===== src/rtl/bsg_dmc_burst_master.sv =====
// bsg_dmc_burst_master
// Splits one cache-line request into DMC UI beats. A write line is streamed
// over the write-data FIFO and then followed by a single WRITE command. A read
// line is requested with one READ command, and the returned beats are
// gathered into a line buffer that is then offered on the response port.
// Optional feature: define BSG_DMC_BURST_MASTER_TIMEOUT_EN to add a read-data
// watchdog and the sticky timeout_o output.
module bsg_dmc_burst_master #(
    parameter int ui_addr_width_p    = 28,
    parameter int ui_data_width_p    = 32,
    parameter int burst_data_width_p = 128,
    parameter int timeout_cycles_p   = 1024
) (
    input  logic                            ui_clk_i,
    input  logic                            ui_rst_n_i,

    input  logic                            req_v_i,
    output logic                            req_ready_o,
    input  logic                            req_write_i,
    input  logic [ui_addr_width_p-1:0]      req_addr_i,
    input  logic [burst_data_width_p-1:0]   req_data_i,
    input  logic [burst_data_width_p/8-1:0] req_mask_i,

    output logic                            resp_v_o,
    input  logic                            resp_yumi_i,
    output logic [burst_data_width_p-1:0]   resp_data_o,

    output logic [ui_addr_width_p-1:0]      app_addr_o,
    output logic [2:0]                      app_cmd_o,
    output logic                            app_en_o,
    input  logic                            app_rdy_i,
    output logic                            app_wdf_wren_o,
    output logic [ui_data_width_p-1:0]      app_wdf_data_o,
    output logic [ui_data_width_p/8-1:0]    app_wdf_mask_o,
    output logic                            app_wdf_end_o,
    input  logic                            app_wdf_rdy_i,
    input  logic                            app_rd_data_valid_i,
    input  logic [ui_data_width_p-1:0]      app_rd_data_i,
    input  logic                            app_rd_data_end_i,

    output logic                            busy_o
`ifdef BSG_DMC_BURST_MASTER_TIMEOUT_EN
    ,
    output logic                            timeout_o
`endif
);

    localparam int beats_lp      = burst_data_width_p / ui_data_width_p;
    localparam int cnt_width_lp  = (beats_lp > 1) ? $clog2(beats_lp) : 1;
    localparam int mask_width_lp = ui_data_width_p / 8;

    localparam logic [cnt_width_lp-1:0] last_cnt_lp = cnt_width_lp'(beats_lp - 1);
    localparam logic [cnt_width_lp-1:0] cnt_one_lp  = cnt_width_lp'(1);

    // DMC UI command encoding
    localparam logic [2:0] cmd_write_lp = 3'b000;
    localparam logic [2:0] cmd_read_lp  = 3'b001;

    typedef enum logic [2:0] {
        IDLE    = 3'd0,
        WR_DATA = 3'd1,
        WR_CMD  = 3'd2,
        RD_CMD  = 3'd3,
        RD_DATA = 3'd4,
        RESP    = 3'd5
    } state_e;

    state_e                          state_reg, state_next;
    logic [cnt_width_lp-1:0]         cnt_reg, cnt_next;

    logic [ui_addr_width_p-1:0]      addr_reg;
    logic [burst_data_width_p-1:0]   data_reg;
    logic [burst_data_width_p/8-1:0] mask_reg;

    logic [ui_data_width_p-1:0]      wr_data_beats [beats_lp];
    logic [mask_width_lp-1:0]        wr_mask_beats [beats_lp];
    logic [ui_data_width_p-1:0]      rd_buf_reg    [beats_lp];
    logic                            rd_we;
    logic                            wd_expired;

    // Slice the captured write line into beats and assemble the read line
    genvar gi;
    generate
        for (gi = 0; gi < beats_lp; gi++) begin : g_beat
            assign wr_data_beats[gi] = data_reg[gi*ui_data_width_p +: ui_data_width_p];
            assign wr_mask_beats[gi] = mask_reg[gi*mask_width_lp +: mask_width_lp];
            assign resp_data_o[gi*ui_data_width_p +: ui_data_width_p] = rd_buf_reg[gi];
        end
    endgenerate

    assign app_addr_o     = addr_reg;
    assign app_wdf_data_o = wr_data_beats[cnt_reg];
    assign app_wdf_mask_o = wr_mask_beats[cnt_reg];
    assign busy_o         = (state_reg != IDLE);

`ifdef BSG_DMC_BURST_MASTER_TIMEOUT_EN
    localparam int wd_width_lp = $clog2(timeout_cycles_p + 1);

    logic [wd_width_lp-1:0] wd_reg, wd_next;
    logic                   timeout_reg;

    // The watchdog fires on the idle cycle that would complete the limit
    assign wd_expired = (state_reg == RD_DATA) && !app_rd_data_valid_i &&
                        (wd_reg == wd_width_lp'(timeout_cycles_p - 1));
    assign timeout_o  = timeout_reg;

    // Count consecutive RD_DATA cycles without a returned beat
    always_comb begin
        wd_next = '0;
        if (state_reg == RD_DATA && !app_rd_data_valid_i) begin
            wd_next = wd_reg + 1'b1;
        end
    end

    // Watchdog counter and sticky timeout flag
    always_ff @(posedge ui_clk_i or negedge ui_rst_n_i) begin
        if (!ui_rst_n_i) begin
            wd_reg      <= '0;
            timeout_reg <= 1'b0;
        end else begin
            wd_reg      <= wd_next;
            timeout_reg <= timeout_reg | wd_expired;
        end
    end
`else
    localparam int unused_timeout_cycles_lp = timeout_cycles_p;
    assign wd_expired = 1'b0;
`endif

    // State and beat counter
    always_ff @(posedge ui_clk_i or negedge ui_rst_n_i) begin
        if (!ui_rst_n_i) begin
            state_reg <= IDLE;
            cnt_reg   <= '0;
        end else begin
            state_reg <= state_next;
            cnt_reg   <= cnt_next;
        end
    end

    // Next-state and handshake outputs
    always_comb begin
        state_next     = state_reg;
        cnt_next       = cnt_reg;
        req_ready_o    = 1'b0;
        resp_v_o       = 1'b0;
        app_en_o       = 1'b0;
        app_cmd_o      = cmd_write_lp;
        app_wdf_wren_o = 1'b0;
        app_wdf_end_o  = 1'b0;
        rd_we          = 1'b0;
        case (state_reg)
            IDLE: begin
                req_ready_o = 1'b1;
                if (req_v_i) begin
                    cnt_next   = '0;
                    state_next = req_write_i ? WR_DATA : RD_CMD;
                end
            end
            WR_DATA: begin
                app_wdf_wren_o = 1'b1;
                app_wdf_end_o  = (cnt_reg == last_cnt_lp);
                if (app_wdf_rdy_i) begin
                    if (cnt_reg == last_cnt_lp) begin
                        cnt_next   = '0;
                        state_next = WR_CMD;
                    end else begin
                        cnt_next = cnt_reg + cnt_one_lp;
                    end
                end
            end
            WR_CMD: begin
                app_en_o  = 1'b1;
                app_cmd_o = cmd_write_lp;
                if (app_rdy_i) begin
                    state_next = IDLE;
                end
            end
            RD_CMD: begin
                app_en_o  = 1'b1;
                app_cmd_o = cmd_read_lp;
                if (app_rdy_i) begin
                    cnt_next   = '0;
                    state_next = RD_DATA;
                end
            end
            RD_DATA: begin
                if (app_rd_data_valid_i) begin
                    rd_we    = 1'b1;
                    cnt_next = cnt_reg + cnt_one_lp;
                    if (cnt_reg == last_cnt_lp || app_rd_data_end_i) begin
                        state_next = RESP;
                    end
                end else if (wd_expired) begin
                    state_next = RESP;
                end
            end
            RESP: begin
                resp_v_o = 1'b1;
                if (resp_yumi_i) begin
                    state_next = IDLE;
                end
            end
            default: state_next = IDLE;
        endcase
    end

    // Request capture; datapath registers carry no reset
    always_ff @(posedge ui_clk_i) begin
        if (req_v_i && req_ready_o) begin
            addr_reg <= req_addr_i;
            data_reg <= req_data_i;
            mask_reg <= req_mask_i;
        end
    end

    // Read line buffer; slices not returned keep their old contents
    always_ff @(posedge ui_clk_i) begin
        if (rd_we) begin
            rd_buf_reg[cnt_reg] <= app_rd_data_i;
        end
    end

endmodule


===== config.mk =====
export PLATFORM = ihp-sg13g2
export DESIGN_NAME = bsg_dmc_burst_master
export DESIGN_NICKNAME = d
export VERILOG_FILES = /design/src/rtl/bsg_dmc_burst_master.sv
export SDC_FILE = /design/constraint.sdc
export NUM_CORES = 1
export LEC_CHECK = 0
export BUFFER_PORTS_ARGS = -buffer_cell sg13g2_buf_2
export CORE_UTILIZATION = 52
export CTS_CLUSTER_DIAMETER = 80
export DETAILED_ROUTE_END_ITERATION = 8
export PLACE_DENSITY = 0.94
export SETUP_SLACK_MARGIN = 0.2
export SLEW_MARGIN = 20
export SYNTH_ARGS = -nofsm -noshare
export SYNTH_HDL_FRONTEND = slang
export SYNTH_SLANG_ARGS = --single-unit
export TNS_END_PERCENT = 50

===== constraint.sdc =====
create_clock -name ui_clk_i -period 2.3 [get_ports ui_clk_i]
set_clock_uncertainty 0.1 [all_clocks]
set_input_delay 0.115 -clock ui_clk_i [delete_from_list [all_inputs] [get_ports ui_clk_i]]
set_output_delay 0.115 -clock ui_clk_i [all_outputs]
set_load 0.01 [all_outputs]

==> results of run 1 <==
[Yosys cell counts, types with 2 or more instances]
| master | number | share of area [%] |
|---|---|---|
| a21oi_1 | 4 | 0.16 |
| a22oi_1 | 2 | 0.095 |
| and2_1 | 2 | 0.079 |
| buf_1 | 7 | 0.22 |
| buf_16 | 2 | 0.40 |
| buf_2 | 21 | 0.83 |
| buf_4 | 11 | 0.70 |
| buf_8 | 6 | 0.62 |
| dfrbpq_1 | 305 | 65 |
| inv_1 | 5 | 0.12 |
| mux2_1 | 301 | 24 |
| mux4_1 | 36 | 6.0 |
| nand2_1 | 6 | 0.19 |
| nand2b_1 | 4 | 0.16 |
| nand3b_1 | 2 | 0.11 |
| nor2_1 | 6 | 0.19 |
| nor2_2 | 3 | 0.14 |
| nor2b_1 | 2 | 0.079 |
| nor3_2 | 3 | 0.21 |
| o21ai_1 | 5 | 0.20 |
[power by group through the flow]
stage / registers [W] / clock network, W / logic [W]
after floorplan: 0.0111 / 0 / 0.00322
after global placement: 0.0111 / 0 / 0.00508
after detailed placement: 0.0112 / 0 / 0.00522
after CTS: 0.0112 / 0.00434 / 0.00554
after global routing: 0.0115 / 0.00462 / 0.00617
final: 0.0114 / 0.00444 / 0.00588
[area by class of cell]
class	instances	area, um^2	share of cell area, %
Timing Repair Buffer	690	7660	22.4
Multi-Input combinational cell	381	7260	21.3
Inverter	5	27.2	0.0797
Clock buffer	49	2030	5.94
Tie cell	302	2190	6.42
Clock inverter	4	27.2	0.0797
Sequential cell	305	14900	43.8
[worst reg2reg max path, stage by stage (launching register included)]
cell	delay [ns]
dfrbpq_1	0.21
buf_1	0.14
nor3_2	0.20
nand2_1	0.44
buf_1	0.30
buf_1	0.22
mux2_1	0.19
[metal layers]
layer	vias up	GRT usage, %	part of all wire (%)
Metal1	4663	-	-
Metal2	5259	40.1	53
Metal3	494	21.6	41
Metal4	0	1.23	5.9
Metal5	-	0	0
[logic make-up (layout without fill, tap and decap cells)]
group | after synthesis | count (layout) | synth area share (%)
AND/OR/NAND/NOR | 31 | 31 | 1.30
AO/OA/AOI/OAI | 13 | 13 | 0.571
flip-flops | 305 | 305 | 65.3
other | 2 | 302 | 0.0634
buffers and inverters | 52 | 748 | 2.89
multiplexers | 337 | 337 | 29.9
[what timing repair did]
action                    CTS  global route
hold endpoints to repair  307             0
resized for setup           0             0
hold buffers              207             0
[placed cells by master (no fill, tap or decap), drive strengths merged, types with 2 or more instances in the layout]
cell	synthesis	layout
nand2b	4	4
dlygate4sd3	0	207
mux2	301	301
tiehi	1	300
inv	5	9
nor2	9	9
tielo	1	2
o21ai	5	5
nand3b	2	2
nand2	6	6
a22oi	2	2
mux4	36	36
and2	2	2
nor2b	2	2
dfrbpq	305	305
a21oi	4	4
buf	47	532
nor3	4	4
[through the flow]
step / hold slack, ns / setup WS [ns]
5_1_grt: 0.0272 / 0.271
4_1_cts: 0.0203 / 0.420
6_report: 0.0408 / 0.384
3_5_place_dp: 0.208 / 0.515
3_3_place_gp: 0.206 / 0.573
2_1_floorplan: 0.112 / 1.05
[how the worst max path moves through the flow]
stage                                        endpoint                      from
after global placement         data_reg[37]$_DFFE_PP_  state_reg[0]$_DFFE_PN0P_
final                          data_reg[86]$_DFFE_PP_  state_reg[0]$_DFFE_PN0P_
after floorplan           rd_buf_reg[0][10]$_DFFE_PP_  state_reg[0]$_DFFE_PN0P_
after global routing           data_reg[86]$_DFFE_PP_  state_reg[0]$_DFFE_PN0P_
after CTS                          app_wdf_data_o[29]    cnt_reg[1]$_DFFE_PN0P_
after detailed placement      data_reg[100]$_DFFE_PP_  state_reg[0]$_DFFE_PN0P_
==> reports/results.tsv, run 1 <==
stage	metric	value	unit
timing	fin crit share	83.3	%
setup_path	Max FO, Critical Path	8	
timing	FMAX	522	MHz
synthesis	post-synth cell types	27	
setup_path	slowest CP cell	nand2_1	
synthesis	syn_area_per_cell	30.9	um^2
power	Clk pwr share	20.5	%
routing	Metal3 WL	28800	um
global_routing	largest net degree at the start of global routing	9	
clock_network	htree depth	3	
placement	Placed Cells	1476	
routing	wl on Metal2	37500	um
placement	detailed placer's ending HPWL	40900	um
synthesis	Synth Register Bits	305	
setup_path	Data arrival, critical path	2.00	ns
synthesis	post-synthesis cell area	22900	um^2
final_layout	Finished Core Util	78.5	%
routing	drt pass-1 iters	4	
timing	Pins Over Slew Limit	0	
setup_path	critical path data required time	2.38	ns
final_layout	nets@finish	1946	
power	pwr/cell area	635	nW/um^2
power	Max VDD drop	7470	uV
power	cell-internal power	0.0164	W
floorplan	Die Area	59900	um^2
global_routing	global-route wire length before repair	99800	um
global_routing	initial antenna violation count	0	
hold_path	hold crit path type	in2reg	
floorplan	Starting Density	52.6	%
power	Comb power frac	27.1	%
setup_path	Crit Reg-Reg Endpoint	data_reg[86]$_DFFE_PP_	
setup_path	crit-path most repeated cell	buf_1	
floorplan	I/O pin count	414	
clock_network	setup repair bufs after CTS	0	
setup_path	worst reg-to-reg path cell count	6	
synthesis	Yosys warning count	1	
global_routing	total global routing overflow	0	
run_status	outcome	complete, no violations	
setup_path	critical path buffer and inverter count	3	
timing	RSZ-0062 raised after global routing	false	
routing	Metal4 routed wirelength	4170	um
placement	input/output buffers	411	
final_layout	layout cell share with drive strength beyond 1	27.6	%
floorplan	core area	43500	um^2
power	overall power	0.0217	W
clock_network	CTS Buf Count	48	
floorplan	Die Ht	245	um
power	sw frac	24.2	%
clock_network	CTS root buffer	buf_8	
timing	Slew @ Worst Pin	0.459	ns
setup_path	Levels on crit path	6	
routing	final wirelength	70500	um
timing	max-fanout violation count	0	
floorplan	tap cells	0	
timing	minimum clock period	1.92	ns
timing	setup TNS	0	ns
clock_network	Worst-path clk slew	0.02	ns
setup_path	reg-to-reg startpoint	state_reg[0]$_DFFE_PN0P_	
clock_network	clock sink total	305	
setup_path	Setup Crit Path Kind	reg2reg	
hold_path	hold path startpoint	app_wdf_rdy_i	
routing	vias	10416	
setup_path	cell family with most CP delay	buffers and inverters	
final_layout	final instance area	34100	um^2
timing	Setup violations, final	0	
final_layout	Fillers	1253	
synthesis	cells after synthesis	740	
final_layout	final non-filler cell total	1736	
hold_path	hold depth	4	
floorplan	Rows	55	
global_routing	vias in the first global route	10923	
clock_network	TritonCTS clock tree	done	
routing	remaining antenna violation count	0	
power	Psw	0.00526	W
timing	final hold violation count	0	
setup_path	R2R setup slack	0.38	ns
synthesis	Main synth FF type	dfrbpq_1	
synthesis	register area share after synthesis	65.3	%
global_routing	Total GRT Usage	15.2	%
setup_path	slowest stage delay, CP	0.44	ns
power	Sequential Power Share	52.5	%
routing	DR iter-0 viols	1013	
final_layout	ant diodes	0	
routing	routed len/inst	40.6	um
routing	drc violations	0	
routing	vias per inst	6.00	
setup_path	crit path launch type	flip-flop	
timing	Slew HR	81.7	%
power	P_leak	972	nW
placement	GP Congestion	0.609	
setup_path	crit-path cells	buf_1 -> nor3_2 -> nand2_1 -> buf_1 -> buf_1 -> mux2_1	
clock_network	worst-skew pair later-pin latency	0.30	ns
setup_path	CP endpoint kind	flip-flop	
hold_path	Hold Path Sink	state_reg[0]$_DFFE_PN0P_	
floorplan	Die Span X	245	um
placement	Placed Area	28700	um^2
final_layout	Area Growth Syn to Fin	49.2	%
job	Max Cap Viol	0	
clock_network	maximum buffer depth of the clock tree	3	
No activity file was read; power rests on OpenSTA's default activity.
==> run 2: changes to the inputs <==
Settings changed: CORE_UTILIZATION 52 to 47, PLACE_DENSITY 0.94 to 0.9.
Clock period 2.3 ns to 1.6 ns, I/O delays scaled along.
==> run 2 against run 1 <==
Effect of this change:
- via count decreased by 1.4%
- critical endpoint is now rd_buf_reg[2][0]$_DFFE_PP_
- critical path depth rose by 1
- global-route usage is 1.8 points lower
- final cell count grew 0.92%
- largest cell class unchanged
==> reports/results.tsv, run 2 (synthesis results as in run 1) <==
stage	metric	value	unit
clock_network	worst-skew pair later-pin latency	0.29	ns
clock_network	maximum buffer depth of the clock tree	3	
routing	drc violations	0	
floorplan	tap cells	0	
run_status	outcome	complete, no violations	
routing	drt pass-1 iters	5	
final_layout	commonest non-fill, non-tap cells in the layout	431 x buf_2, 303 x dfrbpq_1, 301 x mux2_1	
setup_path	CP endpoint kind	flip-flop	
final_layout	nets@finish	1964	
power	pwr/cell area	906	nW/um^2
final_layout	final non-filler cell total	1752	
final_layout	Finished Core Util	73.0	%
clock_network	CTS root buffer	buf_8	
floorplan	Rows	57	
routing	remaining antenna violation count	0	
setup_path	Data arrival, critical path	1.47	ns
hold_path	hold crit path type	in2reg	
floorplan	Starting Density	48.2	%
routing	vias	10273	
floorplan	I/O pin count	414	
power	P_leak	1180	nW
timing	max-fanout violation count	0	
global_routing	global-route wire length before repair	97300	um
timing	minimum clock period	1.40	ns
global_routing	initial antenna violation count	0	
placement	input/output buffers	411	
final_layout	layout cell share with drive strength beyond 1	29.5	%
timing	FMAX	715	MHz
timing	Slew @ Worst Pin	0.260	ns
placement	Placed Cells	1481	
clock_network	Worst-path clk slew	0.03	ns
floorplan	Die Span X	256	um
clock_network	htree depth	3	
power	Max VDD drop	13200	uV
timing	final hold violation count	0	
setup_path	Setup Crit Path Kind	reg2reg	
clock_network	CTS Buf Count	48	
floorplan	Die Ht	256	um
final_layout	Area Growth Syn to Fin	51.5	%
routing	final wirelength	69000	um
global_routing	vias in the first global route	10668	
timing	Setup violations, final	0	
job	Max Cap Viol	0	
global_routing	total global routing overflow	0	
setup_path	Max FO, Critical Path	8	
global_routing	Total GRT Usage	13.4	%
setup_path	slowest CP cell	dfrbpq_1	
final_layout	ant diodes	0	
setup_path	critical path data required time	1.68	ns
global_routing	largest net degree at the start of global routing	9	
routing	vias per inst	5.86	
timing	RSZ-0062 raised after global routing	true	
routing	routed len/inst	39.4	um
setup_path	slowest stage delay, CP	0.21	ns
placement	detailed placer's ending HPWL	41400	um
setup_path	crit path launch type	flip-flop	
floorplan	Die Area	65300	um^2
setup_path	crit-path cells	nor2_2 -> nand3_1 -> buf_1 -> nor3_2 -> buf_8 -> buf_2 -> mux2_1	
clock_network	TritonCTS clock tree	done	
timing	Slew HR	89.6	%
placement	GP Congestion	0.610	
clock_network	clock sink total	305	
final_layout	most common cell after layout, fill and taps aside	buf_2	
floorplan	core area	47500	um^2
timing	setup TNS	0	ns
timing	Pins Over Slew Limit	0	
timing	fin crit share	87.4	%
routing	DR iter-0 viols	728	
-- run 2: cell types whose count changed in the layout (fill, tap and decap cells not counted), sizes merged --
cell | previous run | this run
buf | 532 | 549
inv | 9 | 6
dlygate4sd3 | 207 | 209
-- run 2: critical path, delay by kind of cell (launching register included) --
| family | cells | cell delay, ns |
|---|---|---|
| DFF | 1 | 0.21 |
| and+or+nand+nor | 3 | 0.38 |
| muxes | 1 | 0.19 |
| buffers and inverters | 3 | 0.41 |
-- run 2: path summary, 6_finish.rpt --
check                                         startpoint  depth (start not counted)  slack [ns]                         end
worst max-delay path            state_reg[1]$_DFFE_PN0P_                          7        0.20  rd_buf_reg[2][0]$_DFFE_PP_
worst min register to register   data_reg[108]$_DFFE_PP_                          1        0.22     data_reg[108]$_DFFE_PP_
worst min-delay path                         resp_yumi_i                          4        0.04    state_reg[0]$_DFFE_PN0P_
max in group asynchronous                     ui_rst_n_i                          2        1.11    state_reg[1]$_DFFE_PN0P_
worst max register to register  state_reg[1]$_DFFE_PN0P_                          7        0.20  rd_buf_reg[2][0]$_DFFE_PP_
min in group asynchronous                     ui_rst_n_i                          2        0.26    state_reg[2]$_DFFE_PN0P_
-- run 2: repair_timing --
action,CTS,global route
setup buffers,4,7
endpoints found under the setup margin,54,154
hold endpoints to repair,308,0
resized for setup,17,23
hold buffers,209,0
pin swaps,1,2
-- run 2: through the flow --
step / power [W] / hold slack (ns) / area, um^2 / setup slack (ns)
global placement: 0.0234 / 0.171 / 28900 / 0.210
detailed placement: 0.0237 / 0.174 / 28900 / 0.177
finish: 0.0314 / 0.0383 / 34700 / 0.202
global route: 0.0323 / 0.0296 / 34700 / 0.118
CTS: 0.0304 / 0.0168 / 34500 / 0.159
floorplan: 0.0205 / 0.0770 / 25100 / 0.350
-- run 2: layout make-up --
class / count / area [um^2]
clock inverters: 1 / 10.9
inverters: 5 / 27.2
clock buffers: 50 / 2050
flip-flops and latches: 305 / 14900
tie cells: 302 / 2190
fillers: 1637 / 12800
multi-input cells: 381 / 7260
repair buffers: 708 / 8170
-- run 2: where the power goes --
part	total, W	internal, W	switching [W]
sequential	0.0163	0.0148	0.00153
clock	0.00639	0.00409	0.00230
combinational	0.00868	0.00501	0.00367
-- run 2: routing by layer --
layer / part of all wire [%] / track usage, % / up-vias / wire (um)
Metal4: 5.5 / 1.01 / 6 / 3780
Metal5: 0.057 / 0 / - / 39
Metal2: 53 / 34.7 / 5095 / 36700
Metal3: 41 / 19.7 / 463 / 28500
Metal1: - / - / 4709 / -
==> run 3: changes to the inputs <==
Settings changed: CORE_UTILIZATION 47 to 52, GPL_TIMING_DRIVEN set to 0, PLACE_DENSITY 0.9 to 0.94.
Clock period 1.6 ns to 1.7 ns, I/O delays scaled along.
==> run 3 against run 2 <==
Effect of this change:
- sequential power down 6%
- critical path depth up 3
- routed wire length up 11%
- final area up 3.2%
- core utilization up 9.2 points
- first-iteration DRC count up 50%
- clock-buffer cell count unchanged
- register-to-register slack about the same
- critical endpoint is now rd_buf_reg[3][2]$_DFFE_PP_
- largest power group unchanged
==> reports/results.tsv, run 3 (synthesis results as in run 1) <==
stage	metric	value	unit
setup_path	crit path launch type	flip-flop	
setup_path	Data arrival, critical path	1.59	ns
routing	final wirelength	76300	um
timing	final hold violation count	0	
timing	Setup violations, final	0	
power	Clk pwr share	19.8	%
run_status	outcome	complete, no violations	
power	overall power	0.0308	W
global_routing	largest net degree at the start of global routing	9	
final_layout	nets@finish	1980	
clock_network	TritonCTS clock tree	done	
hold_path	hold crit path type	in2reg	
floorplan	Starting Density	52.6	%
power	pwr/cell area	862	nW/um^2
routing	drt pass-1 iters	5	
global_routing	Total GRT Usage	15.6	%
routing	vias	10964	
floorplan	Die Ht	245	um
routing	drc violations	0	
global_routing	total global routing overflow	0	
setup_path	critical path data required time	1.78	ns
job	Max Cap Viol	0	
power	Comb power frac	30.1	%
routing	wl on Metal2	40800	um
placement	detailed placer's ending HPWL	43400	um
clock_network	clock sink total	305	
timing	fin crit share	88.9	%
timing	RSZ-0062 raised after global routing	true	
power	sw frac	24.7	%
global_routing	vias in the first global route	10965	
clock_network	maximum buffer depth of the clock tree	3	
power	Sequential Power Share	50.1	%
timing	Slew HR	86.7	%
placement	GP Congestion	0.610	
power	cell-internal power	0.0232	W
clock_network	worst-skew pair later-pin latency	0.30	ns
final_layout	most common cell after layout, fill and taps aside	buf_2	
timing	Slew @ Worst Pin	0.333	ns
floorplan	Die Span X	245	um
floorplan	tap cells	0	
timing	max-fanout violation count	0	
setup_path	slowest stage delay, CP	0.19	ns
routing	Metal4 routed wirelength	5730	um
final_layout	Area Growth Syn to Fin	56.3	%
setup_path	CP endpoint kind	flip-flop	
floorplan	Rows	55	
setup_path	slowest CP cell	dfrbpq_2	
timing	Pins Over Slew Limit	0	
routing	Metal3 WL	29700	um
clock_network	CTS root buffer	buf_8	
clock_network	Worst-path clk slew	0.03	ns
floorplan	core area	43500	um^2
clock_network	CTS Buf Count	48	
final_layout	final instance area	35800	um^2
setup_path	crit-path cells	buf_16 -> buf_8 -> nor2_2 -> nand3_1 -> buf_4 -> nor2_2 -> buf_2 -> buf_8 -> buf_1 -> mux2_1	
power	P_leak	924	nW
global_routing	global-route wire length before repair	102000	um
floorplan	I/O pin count	414	
final_layout	ant diodes	0	
timing	FMAX	662	MHz
final_layout	commonest non-fill, non-tap cells in the layout	432 x buf_2, 303 x dfrbpq_1, 301 x mux2_1	
floorplan	Die Area	59900	um^2
timing	minimum clock period	1.51	ns
final_layout	layout cell share with drive strength beyond 1	31.4	%
global_routing	initial antenna violation count	0	
placement	input/output buffers	411	
power	Psw	0.00761	W
setup_path	Setup Crit Path Kind	reg2reg	
routing	routed len/inst	43.1	um
power	Max VDD drop	20000	uV
final_layout	Fillers	1146	
routing	DR iter-0 viols	1094	
routing	remaining antenna violation count	0	
routing	vias per inst	6.20	
placement	Placed Area	29100	um^2
setup_path	Max FO, Critical Path	8	
clock_network	htree depth	3	
## run 3: cell types whose count changed in the layout (fill, tap and decap cells not counted)
cell / delta
buf_8: +21
buf_16: +17
inv_1: +1
buf_2: +1
buf_1: -23
inv_4: -1
## run 3: worst paths after layout
check                                                 start                           to  slack (ns)  cells past startpoint
min in group asynchronous                        ui_rst_n_i       cnt_reg[0]$_DFFE_PN0P_        0.27                      2
worst min-delay path                            resp_yumi_i     state_reg[0]$_DFFE_PN0P_        0.06                      4
max in group asynchronous                        ui_rst_n_i       cnt_reg[1]$_DFFE_PN0P_        1.20                      2
worst max register to register     state_reg[0]$_DFFE_PN0P_   rd_buf_reg[3][2]$_DFFE_PP_        0.19                     10
worst max-delay path               state_reg[0]$_DFFE_PN0P_   rd_buf_reg[3][2]$_DFFE_PP_        0.19                     10
worst min register to register  rd_buf_reg[2][16]$_DFFE_PP_  rd_buf_reg[2][16]$_DFFE_PP_        0.21                      1
## run 3: power groups by stage
stage	logic [W]	clock network (W)	registers, W
2_1_floorplan	0.00435	0	0.0150
3_3_place_gp	0.00706	0	0.0150
3_5_place_dp	0.00745	0	0.0151
4_1_cts	0.00840	0.00597	0.0151
5_1_grt	0.00960	0.00632	0.0156
6_report	0.00928	0.00610	0.0154
## run 3: area by class of cell
class	count	area (um^2)	area share, %
Tie cell	302	2190	6.13
Timing Repair Buffer	677	8300	23.2
Clock inverter	1	5.44	0.0152
Buffer	47	958	2.68
Sequential cell	305	14900	41.8
Multi-Input combinational cell	381	7260	20.3
Clock buffer	50	2070	5.79
Inverter	5	27.2	0.0761
## run 3: per-layer routing
layer   vias to the layer above  track usage [%]  part of all wire, %
Metal1                     4746                -                    -
Metal2                     5569             41.8                   54
Metal3                      644             21.5                   39
Metal4                        5             1.23                  7.5
Metal5                        -                0                0.022
## run 3: worst max-delay path, delay by kind of cell (launching register included)
kind	cells	cell delay (ns)
buf+inv	6	0.61
flops	1	0.19
mux	1	0.19
simple gates	3	0.32
## run 3: repair_timing
item / 4_1_cts / 5_1_grt
setup buffers: 5 / 10
hold endpoints to repair: 308 / 4
resized for setup: 101 / 41
pin swaps: 5 / 7
gates cloned: 0 / 0
setup endpoints to repair: 316 / 219
hold buffers: 208 / 1
## run 3: through the flow
step	setup slack [ns]	std cells	util, %	hold WS (ns)	TNS, ns
2_1_floorplan	0.450	1040	-	0.0820	0
3_3_place_gp	0.230	1451	66.2	0.176	0
3_5_place_dp	-0.558	1493	66.9	0.178	-58.36
4_1_cts	0.172	1757	81.0	-0.121	0
5_1_grt	0.134	1768	82.2	0.0174	0
6_report	0.189	1768	82.2	0.0597	0
